[src/rtl/seg7_pkg.sv]
// Shared constants for the 7-segment scan receiver: glyph table, FSM states, anode classes.
package seg7_pkg;

    // Active-low a-g patterns, bit order {g,f,e,d,c,b,a}; lowercase b and d.
    localparam logic [6:0] HEX_GLYPH [16] = '{
        7'h40, 7'h79, 7'h24, 7'h30, 7'h19, 7'h12, 7'h02, 7'h78,
        7'h00, 7'h10, 7'h08, 7'h03, 7'h46, 7'h21, 7'h06, 7'h0E
    };
    localparam logic [6:0] SEG_BLANK = 7'h7F;

    typedef enum logic [1:0] {ST_IDLE, ST_SETTLE, ST_CAPTURE, ST_HOLD} state_e;

    typedef enum logic [1:0] {AN_NONE, AN_ONE, AN_MULTI} anode_cls_e;

endpackage

[src/rtl/seg7_decode.sv]
// Combinational glyph decoder: active-low a-g pattern to {nibble, blank, bad}; bad and blank give nibble 0.
module seg7_decode
    import seg7_pkg::*;
(
    input  logic [6:0] seg_i,
    output logic [3:0] nib_o,
    output logic       blank_o,
    output logic       bad_o
);

    always_comb begin
        nib_o   = '0;
        blank_o = (seg_i == SEG_BLANK);
        bad_o   = (seg_i != SEG_BLANK);
        for (int i = 0; i < 16; i++) begin
            if (seg_i == HEX_GLYPH[i]) begin
                nib_o = 4'(i);
                bad_o = 1'b0;
            end
        end
    end

endmodule

[src/rtl/seg7_scan_capture.sv]
// Passive 7-segment scan receiver: syncs anodes/cathodes, captures settled digits into slots,
// publishes complete frames with a one-cycle frame_valid; sticky anode/stall error flags.
module seg7_scan_capture
    import seg7_pkg::*;
#(
    parameter int DIGITS        = 8,
    parameter int SETTLE_CYCLES = 1000,
    parameter int STALL_CYCLES  = 200_000
) (
    input  logic                  clk_100MHz,
    input  logic                  reset_button,
    input  logic [DIGITS-1:0]     anodes,
    input  logic [7:0]            cathodes,
    output logic [4*DIGITS-1:0]   frame_hex,
    output logic [DIGITS-1:0]     frame_dp,
    output logic [DIGITS-1:0]     frame_blank,
    output logic [DIGITS-1:0]     frame_bad,
    output logic                  frame_valid,
    output logic                  anode_err,
    output logic                  stall_err
);

    localparam int IW = (DIGITS > 1) ? $clog2(DIGITS) : 1;
    localparam int SW = $clog2(SETTLE_CYCLES + 1);
    localparam int TW = $clog2(STALL_CYCLES + 1);

    logic [DIGITS-1:0]   an_s1_q, an_s2_q, an_prev_q, ref_an_q, ref_an_d;
    logic [7:0]          ca_s1_q, ca_s2_q, ref_ca_q, ref_ca_d;
    logic [IW-1:0]       idx_q, idx_d, hit_idx;
    state_e              state_q, state_d;
    anode_cls_e          cls;
    logic [SW-1:0]       settle_cnt_q, settle_cnt_d;
    logic [TW-1:0]       stall_cnt_q, stall_cnt_d;
    logic                stall_lock_q, stall_lock_d, stall_hit;
    logic [DIGITS-1:0]   mask_q, mask_d, inv;
    logic [4*DIGITS-1:0] buf_hex_q, buf_hex_d, frame_hex_q, frame_hex_d;
    logic [DIGITS-1:0]   buf_dp_q, buf_dp_d, buf_blank_q, buf_blank_d, buf_bad_q, buf_bad_d;
    logic [DIGITS-1:0]   frame_dp_q, frame_dp_d, frame_blank_q, frame_blank_d;
    logic [DIGITS-1:0]   frame_bad_q, frame_bad_d;
    logic                frame_valid_d, frame_valid_q;
    logic                anode_err_q, anode_err_d, stall_err_q, stall_err_d;
    logic                wr_en, load;
    logic [3:0]          dec_nib;
    logic                dec_blank, dec_bad;

    seg7_decode u_decode (
        .seg_i   (ca_s2_q[6:0]),
        .nib_o   (dec_nib),
        .blank_o (dec_blank),
        .bad_o   (dec_bad)
    );

    always_comb begin
        inv     = ~an_s2_q;
        cls     = AN_NONE;
        hit_idx = '0;
        if (inv != '0) cls = ((inv & (inv - 1'b1)) == '0) ? AN_ONE : AN_MULTI;
        for (int i = 0; i < DIGITS; i++) begin
            if (inv[i]) hit_idx = IW'(i);
        end
    end

    // The stall lock keeps the FSM parked until the anode actually moves.
    always_comb begin
        stall_hit    = (cls == AN_ONE) && (an_s2_q == an_prev_q) && !stall_lock_q
                       && (stall_cnt_q == TW'(STALL_CYCLES - 1));
        stall_cnt_d  = '0;
        if ((cls == AN_ONE) && (an_s2_q == an_prev_q) && !stall_lock_q && !stall_hit)
            stall_cnt_d = stall_cnt_q + 1'b1;
        stall_lock_d = stall_lock_q;
        if (stall_hit) stall_lock_d = 1'b1;
        else if (an_s2_q != an_prev_q) stall_lock_d = 1'b0;
    end

    always_comb begin
        state_d       = state_q;
        settle_cnt_d  = settle_cnt_q;
        ref_an_d      = ref_an_q;
        ref_ca_d      = ref_ca_q;
        idx_d         = idx_q;
        mask_d        = mask_q;
        anode_err_d   = anode_err_q;
        stall_err_d   = stall_err_q;
        wr_en         = 1'b0;
        load          = 1'b0;
        frame_valid_d = 1'b0;
        if (cls == AN_MULTI) begin
            anode_err_d = 1'b1;
            mask_d      = '0;
            state_d     = ST_IDLE;
        end else if (stall_hit) begin
            stall_err_d = 1'b1;
            mask_d      = '0;
            state_d     = ST_IDLE;
        end else begin
            case (state_q)
                ST_IDLE:    load = (cls == AN_ONE) && !stall_lock_d;
                ST_SETTLE: begin
                    if (cls != AN_ONE) state_d = ST_IDLE;
                    else if (an_s2_q != ref_an_q || ca_s2_q != ref_ca_q) load = 1'b1;
                    else if (settle_cnt_q == SW'(SETTLE_CYCLES - 1)) state_d = ST_CAPTURE;
                    else settle_cnt_d = settle_cnt_q + 1'b1;
                end
                ST_CAPTURE: begin
                    if (an_s2_q != ref_an_q || ca_s2_q != ref_ca_q) begin
                        if (cls == AN_ONE) load = 1'b1;
                        else state_d = ST_IDLE;
                    end else begin
                        wr_en   = 1'b1;
                        mask_d  = mask_q | (DIGITS'(1) << idx_q);
                        state_d = ST_HOLD;
                        if (&mask_d) begin
                            frame_valid_d = 1'b1;
                            mask_d        = '0;
                        end
                    end
                end
                default: begin
                    if (cls != AN_ONE) state_d = ST_IDLE;
                    else if (an_s2_q != ref_an_q) load = 1'b1;
                end
            endcase
        end
        if (load) begin
            ref_an_d     = an_s2_q;
            ref_ca_d     = ca_s2_q;
            idx_d        = hit_idx;
            settle_cnt_d = '0;
            state_d      = ST_SETTLE;
        end
    end

    // The publishing frame includes the slot written in the same cycle.
    always_comb begin
        buf_hex_d   = buf_hex_q;
        buf_dp_d    = buf_dp_q;
        buf_blank_d = buf_blank_q;
        buf_bad_d   = buf_bad_q;
        if (wr_en) begin
            buf_hex_d[{idx_q, 2'b00} +: 4] = dec_nib;
            buf_dp_d[idx_q]                = ~ca_s2_q[7];
            buf_blank_d[idx_q]             = dec_blank;
            buf_bad_d[idx_q]               = dec_bad;
        end
        frame_hex_d   = frame_valid_d ? buf_hex_d   : frame_hex_q;
        frame_dp_d    = frame_valid_d ? buf_dp_d    : frame_dp_q;
        frame_blank_d = frame_valid_d ? buf_blank_d : frame_blank_q;
        frame_bad_d   = frame_valid_d ? buf_bad_d   : frame_bad_q;
    end

    always_ff @(posedge clk_100MHz) begin
        if (reset_button) begin
            an_s1_q <= '1; an_s2_q <= '1; an_prev_q <= '1; ref_an_q <= '1;
            ca_s1_q <= '1; ca_s2_q <= '1; ref_ca_q <= '1;
            idx_q <= '0; state_q <= ST_IDLE; settle_cnt_q <= '0; stall_cnt_q <= '0;
            stall_lock_q <= 1'b0; mask_q <= '0;
            buf_hex_q <= '0; buf_dp_q <= '0; buf_blank_q <= '0; buf_bad_q <= '0;
            frame_hex_q <= '0; frame_dp_q <= '0; frame_blank_q <= '0; frame_bad_q <= '0;
            frame_valid_q <= 1'b0; anode_err_q <= 1'b0; stall_err_q <= 1'b0;
        end else begin
            an_s1_q <= anodes;   an_s2_q <= an_s1_q;   an_prev_q <= an_s2_q;
            ca_s1_q <= cathodes; ca_s2_q <= ca_s1_q;
            ref_an_q <= ref_an_d; ref_ca_q <= ref_ca_d; idx_q <= idx_d;
            state_q <= state_d; settle_cnt_q <= settle_cnt_d; stall_cnt_q <= stall_cnt_d;
            stall_lock_q <= stall_lock_d; mask_q <= mask_d;
            buf_hex_q <= buf_hex_d; buf_dp_q <= buf_dp_d;
            buf_blank_q <= buf_blank_d; buf_bad_q <= buf_bad_d;
            frame_hex_q <= frame_hex_d; frame_dp_q <= frame_dp_d;
            frame_blank_q <= frame_blank_d; frame_bad_q <= frame_bad_d;
            frame_valid_q <= frame_valid_d; anode_err_q <= anode_err_d; stall_err_q <= stall_err_d;
        end
    end

    assign frame_hex   = frame_hex_q;
    assign frame_dp    = frame_dp_q;
    assign frame_blank = frame_blank_q;
    assign frame_bad   = frame_bad_q;
    assign frame_valid = frame_valid_q;
    assign anode_err   = anode_err_q;
    assign stall_err   = stall_err_q;

endmodule

[config.mk]
export PLATFORM = ihp-sg13g2
export DESIGN_NAME = seg7_scan_capture
export DESIGN_NICKNAME = d
export VERILOG_FILES = /design/src/rtl/seg7_pkg.sv /design/src/rtl/seg7_decode.sv /design/src/rtl/seg7_scan_capture.sv
export SDC_FILE = /design/constraint.sdc
export NUM_CORES = 1
export LEC_CHECK = 0
export ABC_AREA = 1
export BUFFER_PORTS_ARGS = -buffer_cell sg13g2_buf_2
export CAP_MARGIN = 20
export CORE_MARGIN = 20
export CORE_UTILIZATION = 30
export CTS_CLUSTER_SIZE = 4
export DETAILED_ROUTE_END_ITERATION = 8
export GPL_TIMING_DRIVEN = 0
export SETUP_SLACK_MARGIN = 0.4
export SLEW_MARGIN = 20
export SYNTH_ARGS = -nofsm -noshare
export SYNTH_HDL_FRONTEND = slang
export SYNTH_HIERARCHICAL = 1
export SYNTH_SLANG_ARGS = --single-unit
[constraint.sdc]
create_clock -name clk_100MHz -period 1.5 [get_ports clk_100MHz]
set_input_delay 0.3 -clock clk_100MHz [delete_from_list [all_inputs] [get_ports clk_100MHz]]
set_output_delay 0.3 -clock clk_100MHz [all_outputs]
set_load 0.05 [all_outputs]
# Word level (Yosys, flattened, before mapping)
# Cells that the tools add are included.
dict set report classes {
  add_sub_neg 4
  order_cmp 2
  eq_ne 35
  n_shift 3
  muxes 81
  n_bitwise 11
  n_reduce_logical 26
}
# op count
set ops {}
lappend ops {{$mux W1} 41}
lappend ops {{$eq A7 B7 Y1 const B} 5}
lappend ops {{$bwmux W32} 1}
lappend ops {{$mux W32} 1}
lappend ops {{$mux W4} 8}
lappend ops {{$mux W8} 4}
lappend ops {{$shift A4 B7 Y32 const A} 1}
lappend ops {{$shiftx A4 B7 Y32} 1}
lappend ops {{$mux W3} 10}
lappend ops {{$bwmux W8} 3}
lappend ops {{$ne A8 B8 Y1} 3}
lappend ops {{$eq A7 B5 Y1 const B} 3}
lappend ops {{$eq A7 B6 Y1 const B} 3}
lappend ops {{$mux W2} 10}
lappend ops {{$add A18 B1 Y18 const B} 1}
lappend ops {{$eq A18 B18 Y1 const B} 1}
lappend ops {{$ne A6 B6 Y1 const B} 3}
lappend ops {{$eq A7 B2 Y1 const B} 2}
lappend ops {{$eq A7 B4 Y1 const B} 2}
lappend ops {{$add A10 B1 Y10 const B} 1}
lappend ops {{$eq A10 B10 Y1 const B} 1}
lappend ops {{$reduce_and A5 Y1} 2}
lappend ops {{$ne A3 B3 Y1 const B} 3}
lappend ops {{$and A8 B8 Y8} 1}
lappend ops {{33 further kinds} 51}
dict set report totals {
  ff_bits 213
  wordCells 187
}

# Longest topological paths before layout
# Gate-level depths: netlist of run 1.
dict set report depth {
  ltp_word 19
  depth_mapped 18
  mapped_depth_nobuf 15
}

# Cells and area by module
# The synthesis of run 1 kept the hierarchy.
# module instances cells_each area_each_um2 seq_area_each_um2
set by_module_without_submodules {}
lappend by_module_without_submodules {seg7_scan_capture 1 1101 18173.0 10434.6}
lappend by_module_without_submodules {seg7_decode 1 78 640.5 0.0}

# Worst setup path after synthesis of run 1
# Ideal clock, no wire load.
dict set report synth_path {
  kind {flip-flop to flip-flop}
  from {reg an_s2_q[1]}
  to {reg frame_bad_q[0] (netlist: frame_bad[0])}
  arrival_ns 1.449
  t_required_ns 1.379
  slack_ns -0.069
  path_stages_with_launch 18
  n_path_buf 4
  period_less_slack_ns 1.569
  path_cell_list {dfrbpq_1 -> buf_8 -> nand2_2 -> nor2_2 -> nand2_2 -> nand2_1 -> nand2_2 -> nor3_2 -> nand2_1 -> nor2b_2 -> nor2b_2 -> nand2_1 -> buf_8 -> nor2_2 -> buf_8 -> buf_8 -> o21ai_1 -> nor2_1}
}
dict set report synth_via {
  elab_chain_len 13
  elab_cells_between_ends 24
  classes_between {1 x add/sub; 4 x eq/ne; 11 x mux; 2 x bitwise; 6 x reduce/logical}
}
# element line_no
set synth_rtl {}
lappend synth_rtl {{start, declared} seg7_scan_capture.sv:27} ;# logic [DIGITS-1:0] an_s1_q, an_s2_q, an_prev_q, ref_an_q, ref_an_d;
lappend synth_rtl {{start signal, assigned} seg7_scan_capture.sv:161} ;# an_s1_q <= anodes; an_s2_q <= an_s1_q; an_prev_q <= an_s2_q;
lappend synth_rtl {{$not A8 Y8} seg7_scan_capture.sv:54} ;# inv = ~an_s2_q;
lappend synth_rtl {{$sub A8 B1 Y8} seg7_scan_capture.sv:57} ;# if (inv != '0) cls = ((inv & (inv - 1'b1)) == '0) ? AN_ONE : AN_MULTI;
lappend synth_rtl {{$and A8 B8 Y8} seg7_scan_capture.sv:57}
lappend synth_rtl {{$logic_not A8 Y1} seg7_scan_capture.sv:57}
lappend synth_rtl {{$mux W2 (2 in series)} seg7_scan_capture.sv:57}
lappend synth_rtl {{$eq A2 B1 Y1} seg7_scan_capture.sv:65} ;# stall_hit = (cls == AN_ONE) && (an_s2_q == an_prev_q) && !stall_lock_q
lappend synth_rtl {{$logic_and A1 B1 Y1 (2 in series)} seg7_scan_capture.sv:65}
lappend synth_rtl {{$logic_and A1 B1 Y1} seg7_scan_capture.sv:66} ;# && (stall_cnt_q == TW'(STALL_CYCLES - 1));
lappend synth_rtl {{$mux W1} seg7_scan_capture.sv:91} ;# end else if (stall_hit) begin
lappend synth_rtl {{$mux W1} seg7_scan_capture.sv:87} ;# if (cls == AN_MULTI) begin
lappend synth_rtl {{$mux W8} seg7_scan_capture.sv:139} ;# if (wr_en) begin
lappend synth_rtl {{end signal, assigned} seg7_scan_capture.sv:169} ;# frame_blank_q <= frame_blank_d; frame_bad_q <= frame_bad_d;
lappend synth_rtl {{end, declared} seg7_scan_capture.sv:39} ;# logic [DIGITS-1:0] frame_bad_q, frame_bad_d;
# Several ways; a longest one is shown, not always the timed one.
# A chain may end at the register's enable or synchronous reset.

# Worst setup path in the final report of run 1
dict set report layout_path {
  from {reg an_s2_q[2]}
  to {reg idx_q[1]}
}
dict set report layout_via {
  elab_chain_len 16
  elab_cells_between_ends 36
  classes_between {1 x add/sub; 6 x eq/ne; 19 x mux; 2 x bitwise; 8 x reduce/logical}
}
# element line_no
set layout_rtl {}
lappend layout_rtl {{$not A8 Y8} seg7_scan_capture.sv:54}
lappend layout_rtl {{$sub A8 B1 Y8} seg7_scan_capture.sv:57}
lappend layout_rtl {{$and A8 B8 Y8} seg7_scan_capture.sv:57}
lappend layout_rtl {{$logic_not A8 Y1} seg7_scan_capture.sv:57}
lappend layout_rtl {{$mux W2 (2 in series)} seg7_scan_capture.sv:57}
lappend layout_rtl {{$eq A2 B1 Y1} {seg7_scan_capture.sv:65, seg7_scan_capture.sv:97, seg7_scan_capture.sv:106}}
lappend layout_rtl {{$logic_and A1 B1 Y1 (2 in series)} seg7_scan_capture.sv:65}
lappend layout_rtl {{$logic_and A1 B1 Y1} seg7_scan_capture.sv:66}
lappend layout_rtl {{$mux W1} seg7_scan_capture.sv:71} ;# if (stall_hit) stall_lock_d = 1'b1;
lappend layout_rtl {{$logic_not A1 Y1} seg7_scan_capture.sv:97} ;# ST_IDLE: load = (cls == AN_ONE) && !stall_lock_d;
lappend layout_rtl {{$logic_and A1 B1 Y1} seg7_scan_capture.sv:97}
lappend layout_rtl {{$pmux W1 S3} seg7_scan_capture.sv:96} ;# case (state_q)
lappend layout_rtl {{$mux W1} seg7_scan_capture.sv:91}
lappend layout_rtl {{$mux W1} seg7_scan_capture.sv:87}
lappend layout_rtl {{end signal, assigned} seg7_scan_capture.sv:163} ;# ref_an_q <= ref_an_d; ref_ca_q <= ref_ca_d; idx_q <= idx_d;
lappend layout_rtl {{end, declared} seg7_scan_capture.sv:29} ;# logic [IW-1:0] idx_q, idx_d, hit_idx;
# Several ways; a longest one is shown, not always the timed one.

==> flow_metrics.py, run 1 <==
metrics = {
    "floorplanning": {
        "num_rows": 65,
        "die_h_um": 290.4,
        "coreArea_mm2": 0.06144,
        "n_tap_cell": 0,
        "pin_count": 77,
        "start_util_pct": 30.62,
        "die_w_um": 290.4,
        "die_area_mm2": 0.08435,
    },
    "layout": {
        "diodes": 0,
        "area_delta_synth_final_pct": 50.13,
        "nets": 1739,
        "drive_above_1_share_pct": 27.68,
        "seq_area_mm2": 0.01045,
        "multi_input_area_mm2": 0.007337,
        "fin_area_mm2": 0.02824,
        "final_common_cell": "tiehi",
        "layout_common_cells": "213 x tiehi, 206 x dfrbpq_1, 133 x o21ai_1, 132 x nor2_1, 123 x buf_1",
        "nFillCells": 3509,
    },
    "sta": {
        "finalCritPeriodShare_pct": 142.8,
        "rsz0062_at_grt": "true",
        "slew_headroom_pct": 87.68,
        "final.setup_skew_ps": 11.29,
        "worst_slack_ps": -642.4,
        "drv_fanout": 0,
        "period_needed_ps": 2142,
        "hold_viol_final": 0,
        "fmax_mhz": 466.8,
        "worst_pin_slew_ps": 309.0,
        "setup_viol": 170,
        "finalMaxSlewViolations": 0,
    },
    "critical_path": {
        "cp.arrival_ps": 2340,
        "cp_slowest_cell": "dfrbpq_1",
        "crit_fanout": 4,
        "path_common_cell": "buf_1",
        "cp.required_ps": 1700,
        "crit_family": "buffers and inverters",
        "crit_path_end_kind": "flip-flop",
        "path_buf_inv": 21,
        "critical_path.startpoint_type": "flip-flop",
        "critPathKind": "flip-flop to flip-flop",
        "slowest_delay_ps": 230,
    },
    "clock_tree": {
        "clk_pin_slew_ps": 20,
        "cts_sinks": 213,
        "h-tree-depth": 3,
        "cts_buffers": 63,
        "cts-root-buf": "buf_8",
        "clock_latency_ps": 330,
        "cts_tree": "built",
        "cts.path.max_buffers": 3,
    },
    "placed_design": {
        "pre_cts_ws_ps": -989.8,
        "dp_hpwl_um": 27910,
        "post_dp_cell_area_mm2": 0.02169,
        "gp_congestion": 0.4920,
        "io_buffer_count": 75,
    },
    "power": {
        "combPwrFrac_pct": 7.3,
        "total_power_uw": 17170,
        "p_seq_share_pct": 45.2,
        "switching_share_pct": 17.08,
        "p_sw_uw": 2933,
        "p_int_uw": 14230,
        "power_leakage_uw": 2.335,
        "clkPwrFrac_pct": 47.5,
        "ir_drop_uv": 16580,
        "p_per_area_mw_per_mm2": 607.8,
    },
    "drt": {
        "metal3WireLength_um": 18240,
        "vias_per_cell": 5.283,
        "drt_first_pass_iters": 5,
        "drt-wirelength-per-cell_um": 24.22,
        "wl_metal2_um": 22190,
        "ant_nets": 0,
        "vias": 9160,
        "drc": 0,
        "drtIter0Drc": 466,
        "route.metal4.wl_um": 1572,
        "wl_um": 42000,
    },
    "synth": {
        "netlist_instances": 1179,
        "yosysUniqueCellTypes": 29,
        "yosysSeqAreaShare_pct": 55.46,
        "synth_area_mm2": 0.01881,
        "ys_top_cells_by_area": "dfrbpq_1 55%, nor2_1 7.0%, o21ai_1 6.4%",
        "synth.top_cell.area_share_pct": 55.46,
        "synth.largest_area_cell": "dfrbpq_1",
        "yosys_warnings": 4,
        "synth-seq-cells": 213,
        "synth_area_per_cell_um2": 15.96,
    },
    "global_routing": {
        "grt_pass1_wl_um": 62490,
        "grtUsageTotal_pct": 6.260,
        "grt_max_degree": 9,
        "grt_pass1_vias": 9319,
        "antenna_found_initial": 0,
        "grt_remaining_overflow": 0,
    },
    "hold_path": {
        "holdCritPathClass": "input pin to flip-flop",
    },
    "flow_run": {
        "maxCapViolations": 0,
    },
    "run_status": {
        "status": "finished with violations",
        "failed_checks": "negative setup slack",
    },
}
## kinds of logic after synthesis
kind of cell	after synthesis	share of synthesized area (%)
AOI/OAI and AO/OA	174	8.419
xor gates and xnor gates	26	2.006
and+or+nand+nor	564	25.64
buffers and inverters	201	8.429
DFF	213	55.46
other	1	0.03858
## flip-flops by register name, summed over array words and instances (netlist names), 2 cells and up
name	count
buf_dp_q	8
ref_ca_q	8
frame_blank	8
frame_bad	8
settle_cnt_q	10
an_s1_q	8
buf_hex_q	32
an_prev_q	8
idx_q	3
state_q	2
buf_blank_q	8
buf_bad_q	8
ca_s1_q	8
mask_q	8
ref_an_q	8
ca_s2_q	8
frame_dp	8
an_s2_q	8
frame_hex	32
stall_cnt_q	18
## layout make-up
class	count	share of cell area [%]
Buffer	70	5.036
Clock buffer	76	10.03
Clock inverter	2	0.04497
Inverter	131	2.672
Multi-Input combinational cell	764	25.98
Sequential cell	213	36.99
Tie cell	213	5.473
Timing Repair Buffer	265	13.78
## power by group through the flow
stage | Combinational [uW] | Sequential [uW] | Clock, uW
after detailed placement | 723 | 7800 | 0
final | 1260 | 7760 | 8160
after CTS | 1050 | 7750 | 8210
after global placement | 672 | 7800 | 0
after global routing | 1350 | 7760 | 8460
after floorplan | 513 | 7800 | 0
## per-stage QoR
stage | std cells | utilization (%) | hold slack, ps | TNS (ps)
4_1_cts | 1708 | 44.38 | 99.99 | -43870
6_report | 1734 | 45.97 | 129.7 | -72660
5_1_grt | 1734 | 45.97 | 88.90 | -94580
3_3_place_gp | 1466 | 34.64 | 254.4 | -45480
2_1_floorplan | 1391 | - | 249.5 | -662.6
3_5_place_dp | 1521 | 35.29 | 256.1 | -105830
## cell usage after synthesis
library cell and number:
a21o_1 1, a21oi_1 39, a22oi_1 1, and2_1 60, buf_1 29, buf_2 14
buf_4 14, buf_8 13, dfrbpq_1 213, inv_1 121, inv_2 8, inv_4 2
nand2_1 100, nand2_2 17, nand2b_1 39, nand3_1 71, nand3b_1 10, nand4_1 14
nor2_1 182, nor2_2 11, nor2b_1 18, nor2b_2 2, nor3_1 24, nor3_2 13
nor4_1 3, o21ai_1 133, tiehi 1, xnor2_1 18, xor2_1 8
## layer usage
metal | up-vias | share of wire, % | track usage [%]
Metal1 | 4821 | - | -
Metal2 | 4087 | 53 | 15.27
Metal3 | 252 | 43 | 10.22
Metal5 | - | 0 | 0
Metal4 | 0 | 3.7 | 0.06604
## repair_timing
action                     in CTS  in global routing
gates cloned                    0                  0
setup endpoints to repair     206                197
hold buffers                    0                  0
pin swaps                      60                 70
setup buffers                 109                 26
resized for setup             268                 99
## path summary, 6_finish.rpt
check / startpoint / to / slack [ps] / depth (start not counted)
worst min-delay path: cathodes[6] / ca_s1_q[6]$_SDFF_PP1_ / 130 / 2
worst max register to register: an_s2_q[2]$_SDFF_PP1_ / idx_q[1]$_SDFFE_PP0P_ / -640 / 25
worst min register to register: ca_s1_q[5]$_SDFF_PP1_ / ca_s2_q[5]$_SDFF_PP1_ / 260 / 1
worst max-delay path: an_s2_q[2]$_SDFF_PP1_ / idx_q[1]$_SDFFE_PP0P_ / -640 / 25
(Power assumes the default switching activity.)
==> inputs of run 2 (changes only) <==
--- a/config.mk
+++ b/config.mk
@@ -9,3 +9,3 @@
 export BUFFER_PORTS_ARGS = -buffer_cell sg13g2_buf_2
-export CAP_MARGIN = 20
+export CAP_MARGIN = 30
 export CORE_MARGIN = 20
@@ -14,3 +14,3 @@
 export DETAILED_ROUTE_END_ITERATION = 8
-export GPL_TIMING_DRIVEN = 0
+export GPL_TIMING_DRIVEN = 1
 export SETUP_SLACK_MARGIN = 0.4
--- a/constraint.sdc
+++ b/constraint.sdc
@@ -3,2 +3,2 @@
 set_output_delay 0.3 -clock clk_100MHz [all_outputs]
-set_load 0.05 [all_outputs]
+set_load 0.1 [all_outputs]
==> flow_metrics.py, run 2 (synthesized netlist as in run 1, its figures left out) <==
metrics = {
    "sta": {
        "fin_setup_tns_ps": -16800,
        "hold_ws_ps": 137.3,
        "setup_viol": 170,
        "rsz0062_at_grt": "true",
        "final.setup_skew_ps": 9.434,
        "hold_viol_final": 0,
        "drv_fanout": 0,
        "fmax_mhz": 597.3,
        "worst_pin_slew_ps": 259.0,
        "period_needed_ps": 1674,
        "finalCritPeriodShare_pct": 111.6,
        "finalMaxSlewViolations": 0,
        "worst_slack_ps": -174.1,
        "slew_headroom_pct": 89.67,
    },
    "placed_design": {
        "gp_congestion": 0.4910,
        "io_buffer_count": 76,
        "dp_hpwl_um": 26780,
        "post_dp_cell_area_mm2": 0.02231,
    },
    "layout": {
        "final_common_cell": "tiehi",
        "drive_above_1_share_pct": 25.03,
        "fin_area_mm2": 0.02710,
        "area_delta_synth_final_pct": 44.04,
        "nets": 1756,
        "diodes": 0,
        "layout_common_cells": "213 x tiehi, 203 x dfrbpq_1, 181 x buf_1, 147 x nor2_1, 133 x o21ai_1",
    },
    "global_routing": {
        "grt_remaining_overflow": 0,
        "grt_max_degree": 9,
        "grtUsageTotal_pct": 5.706,
        "antenna_found_initial": 0,
        "grt_pass1_wl_um": 58520,
        "grt_pass1_vias": 9099,
    },
    "floorplanning": {
        "die_area_mm2": 0.08435,
        "coreArea_mm2": 0.06144,
        "pin_count": 77,
        "n_tap_cell": 0,
        "start_util_pct": 30.62,
        "die_h_um": 290.4,
        "num_rows": 65,
        "die_w_um": 290.4,
    },
    "critical_path": {
        "critical_path.startpoint_type": "flip-flop",
        "crit_fanout": 8,
        "cp.required_ps": 1700,
        "critPathKind": "flip-flop to flip-flop",
        "cp.arrival_ps": 1880,
        "crit_path_end_kind": "flip-flop",
    },
    "drt": {
        "drt_first_pass_iters": 4,
        "drtIter0Drc": 316,
        "drc": 0,
        "vias": 8677,
        "ant_nets": 0,
        "wl_um": 37170,
        "drt-wirelength-per-cell_um": 21.24,
        "vias_per_cell": 4.958,
    },
    "power": {
        "ir_drop_uv": 10140,
        "power_leakage_uw": 2.352,
        "p_per_area_mw_per_mm2": 623.7,
    },
    "clock_tree": {
        "h-tree-depth": 3,
        "ctsHoldBuffers": 0,
        "cts_sinks": 213,
        "cts_tree": "built",
        "clk_pin_slew_ps": 20,
        "cts.path.max_buffers": 3,
        "clock_latency_ps": 330,
        "cts_buffers": 63,
        "cts-root-buf": "buf_8",
    },
    "run_status": {
        "failed_checks": "negative setup slack",
        "status": "finished with violations",
    },
    "flow_run": {
        "maxCapViolations": 0,
    },
    "hold_path": {
        "holdCritPathClass": "input pin to flip-flop",
    },
}
run 2: cell count changes in the layout (fill, tap and decap cells not counted), sizes merged:
cell / previous run / this run
buf: 411 / 427
run 2: worst paths after layout:
check,cells past startpoint,startpoint,end,slack (ps)
max,16,an_s2_q[2]$_SDFF_PP1_,frame_dp[4]$_SDFFE_PP0P_,-170
min,2,anodes[7],an_s1_q[7]$_SDFF_PP1_,140
max reg2reg,16,an_s2_q[2]$_SDFF_PP1_,frame_dp[4]$_SDFFE_PP0P_,-170
min reg2reg,1,ca_s1_q[3]$_SDFF_PP1_,ca_s2_q[3]$_SDFF_PP1_,260
run 2: stage by stage:
step	utilization, %	total power (uW)	setup slack, ps	cells
final	44.10	16900	-174.1	1750
after global routing	44.10	17350	-295.8	1750
after floorplan	-	8321	-24.90	1391
after global placement	36.30	8577	-238.1	1608
after detailed placement	36.31	8588	-261.3	1609
after CTS	42.86	16870	-95.93	1732
run 2: worst max-delay path, cell delays in order (launching register included):
cell	delay, ps
dfrbpq_2	200
buf_8	80
inv_1	40
nand2_1	30
nand2_1	70
nor2b_2	80
nand2_2	70
buf_2	80
nor2_2	50
nor2b_2	130
nand2_2	100
buf_8	120
buf_8	80
nor2b_2	140
o21ai_1	140
nor2_2	90
nor2_2	40
run 2: layout make-up:
type | count | area [um^2]
clock buffers | 75 | 2825
inverters | 131 | 753.0
multi-input cells | 764 | 7350
flip-flops and latches | 213 | 10450
clock inverters | 2 | 12.70
tie cells | 213 | 1546
fillers | 3666 | 34350
repair buffers | 352 | 4159
run 2: layer usage:
metal / routed length (um) / GRT usage (%) / vias to the layer above
Metal5: 0 / 0 / -
Metal4: 597 / 0 / 0
Metal3: 16500 / 9.375 / 110
Metal2: 20070 / 13.90 / 3724
Metal1: - / - / 4843
run 2: report_power, final:
part / switching [uW] / internal, uW
Sequential: 49.1 / 7710
Clock: 2220 / 5880
Combinational: 559 / 474
run 2: repair_timing:
item                       in CTS  in global routing
setup buffers                  46                 18
cloned                          0                  0
pin swaps                      42                 56
setup endpoints to repair     174                204
resized for setup             135                106
==> inputs of run 3 (changes only) <==
Settings changed: MAX_ROUTING_LAYER from default to Metal4.
==> flow_metrics.py, run 3 (synthesized netlist as in run 1, its figures left out) <==
metrics = {
    "run_status": {
        "status": "finished with violations",
        "failed_checks": "negative setup slack",
    },
    "drt": {
        "vias_per_cell": 4.981,
        "drc": 0,
        "ant_nets": 0,
        "vias": 8702,
        "wl_um": 37030,
        "drt_first_pass_iters": 4,
        "drt-wirelength-per-cell_um": 21.19,
        "drtIter0Drc": 375,
    },
    "sta": {
        "rsz0062_at_grt": "true",
        "final.setup_skew_ps": 11.23,
        "finalCritPeriodShare_pct": 111.4,
        "slew_headroom_pct": 90.11,
        "hold_viol_final": 0,
        "worst_slack_ps": -170.7,
        "fmax_mhz": 598.5,
        "worst_pin_slew_ps": 247.9,
        "period_needed_ps": 1671,
        "drv_fanout": 0,
        "setup_viol": 170,
        "finalMaxSlewViolations": 0,
    },
    "critical_path": {
        "crit_fanout": 4,
        "r2r_end": "settle_cnt_q[1]$_SDFFE_PP0P_",
        "worstSetupStartpoint": "an_s2_q[2]$_SDFF_PP1_",
        "cp.arrival_ps": 1870,
        "rrSetupSlack_ps": -170,
        "worstRegToRegCells": 17,
        "critPathKind": "flip-flop to flip-flop",
        "crit_path_end_kind": "flip-flop",
        "cp.required_ps": 1700,
        "r2r_start": "an_s2_q[2]$_SDFF_PP1_",
        "critical_path.startpoint_type": "flip-flop",
    },
    "clock_tree": {
        "ctsHoldBuffers": 0,
        "clk_pin_slew_ps": 20,
        "cts_sinks": 213,
        "cts.path.max_buffers": 3,
        "h-tree-depth": 3,
        "clock_latency_ps": 330,
        "cts_tree": "built",
        "cts_buffers": 63,
        "cts-root-buf": "buf_8",
    },
    "hold_path": {
        "min_from": "anodes[7]",
        "min_to": "an_s1_q[7]$_SDFF_PP1_",
        "min_path_cells": 2,
        "holdCritPathClass": "input pin to flip-flop",
    },
    "placed_design": {
        "gp_congestion": 0.6047,
        "dp_hpwl_um": 26780,
        "io_buffer_count": 76,
        "post_dp_cell_area_mm2": 0.02231,
        "dp.cells": 1609,
    },
    "layout": {
        "fin_util_pct": 43.87,
        "final_common_cell": "tiehi",
        "diodes": 0,
        "fin_area_mm2": 0.02695,
        "seq_area_mm2": 0.01045,
        "nFillCells": 3672,
        "stdcell_count": 1747,
        "area_delta_synth_final_pct": 43.27,
        "drive_above_1_share_pct": 24.44,
        "nets": 1753,
        "multi_input_area_mm2": 0.007305,
        "layout_common_cells": "213 x tiehi, 203 x dfrbpq_1, 178 x buf_1, 153 x nor2_1, 133 x o21ai_1",
    },
    "floorplanning": {
        "n_tap_cell": 0,
        "die_w_um": 290.4,
        "die_h_um": 290.4,
        "coreArea_mm2": 0.06144,
        "pin_count": 77,
        "die_area_mm2": 0.08435,
        "start_util_pct": 30.62,
        "num_rows": 65,
    },
    "power": {
        "p_per_area_mw_per_mm2": 626.4,
        "power_leakage_uw": 2.357,
        "ir_drop_uv": 9508,
        "p_sw_uw": 2825,
        "combPwrFrac_pct": 6.0,
        "clkPwrFrac_pct": 48.0,
        "p_seq_share_pct": 45.9,
        "switching_share_pct": 16.73,
        "p_int_uw": 14060,
    },
    "global_routing": {
        "antenna_found_initial": 0,
        "grtUsageTotal_pct": 7.879,
        "grt_remaining_overflow": 0,
        "grt_max_degree": 9,
        "grt_pass1_wl_um": 58600,
        "grt_pass1_vias": 9160,
    },
    "flow_run": {
        "maxCapViolations": 0,
    },
}
run 3: cell types whose count changed in the layout (fill, tap and decap cells not counted), moves of 3 or more:
cell,change
nor2_1,+6
nor2_2,-6
a21oi_1,+3
a21oi_2,-3
buf_1,-3
buf_2,+3
buf_8,-3
run 3: worst max-delay path by stage:
stage | depth (start not counted) | slack, ps | end
detailed placement | 12 | -260 | frame_bad[7]$_SDFFE_PP0P_
floorplan | 17 | -20 | frame_blank[1]$_SDFFE_PP0P_
global placement | 12 | -240 | frame_hex[28]$_SDFFE_PP0P_
CTS | 16 | -100 | frame_bad[5]$_SDFFE_PP0P_
finish | 17 | -170 | settle_cnt_q[1]$_SDFFE_PP0P_
global route | 17 | -300 | frame_dp[6]$_SDFFE_PP0P_
run 3: critical path, stage by stage, from the launching register on:
cell and delay, ps:
dfrbpq_2 200, buf_8 80, inv_1 40, nand2_1 40, nand2_1 80, nor2b_2 80, nand2_2 80, nor3_2 120
buf_2 120, nand3_1 110, nand2_2 60, nand2_2 60, nand2_2 70, buf_2 90, nand2_2 90, buf_2 110
o21ai_1 90, nor2_1 40
run 3: area by class of cell:
type | count | share of cell area, %
Clock buffer | 75 | 10.48
Clock inverter | 2 | 0.04712
Inverter | 131 | 2.787
Multi-Input combinational cell | 764 | 27.10
Sequential cell | 213 | 38.78
Tie cell | 213 | 5.735
Timing Repair Buffer | 349 | 15.07
run 3: power groups by stage:
stage	combinational, uW	sequential (uW)	clock [uW]
finish	1020	7760	8110
global route	1110	7770	8450
CTS	909	7760	8200
detailed placement	780	7810	0
global placement	773	7800	0
floorplan	517	7800	0
run 3: timing repair:
| item | in CTS | in global routing |
|---|---|---|
| gates cloned | 0 | 0 |
| pin swaps | 42 | 44 |
| setup endpoints to repair | 174 | 204 |
| setup buffers | 46 | 15 |
| endpoints found under the hold margin | 0 | 0 |
| gates resized for setup | 135 | 90 |
run 3: stage by stage:
stage | hold slack (ps) | worst slack [ps] | total power (uW) | TNS, ps
after floorplan | 249.5 | -24.90 | 8321 | -983.0
after global placement | 254.9 | -238.1 | 8577 | -21500
after detailed placement | 256.6 | -261.3 | 8588 | -24190
after CTS | 99.08 | -95.93 | 16870 | -7924
after global routing | 80.78 | -298.0 | 17330 | -36700
final | 139.7 | -170.7 | 16890 | -17300
run 3: layer usage:
metal | routed length, um | track usage, % | vias up
Metal1 | - | - | 4841
Metal2 | 20090 | 13.84 | 3745
Metal3 | 16400 | 9.391 | 116
Metal4 | 543 | 0 | 0
Metal5 | 0 | - | -
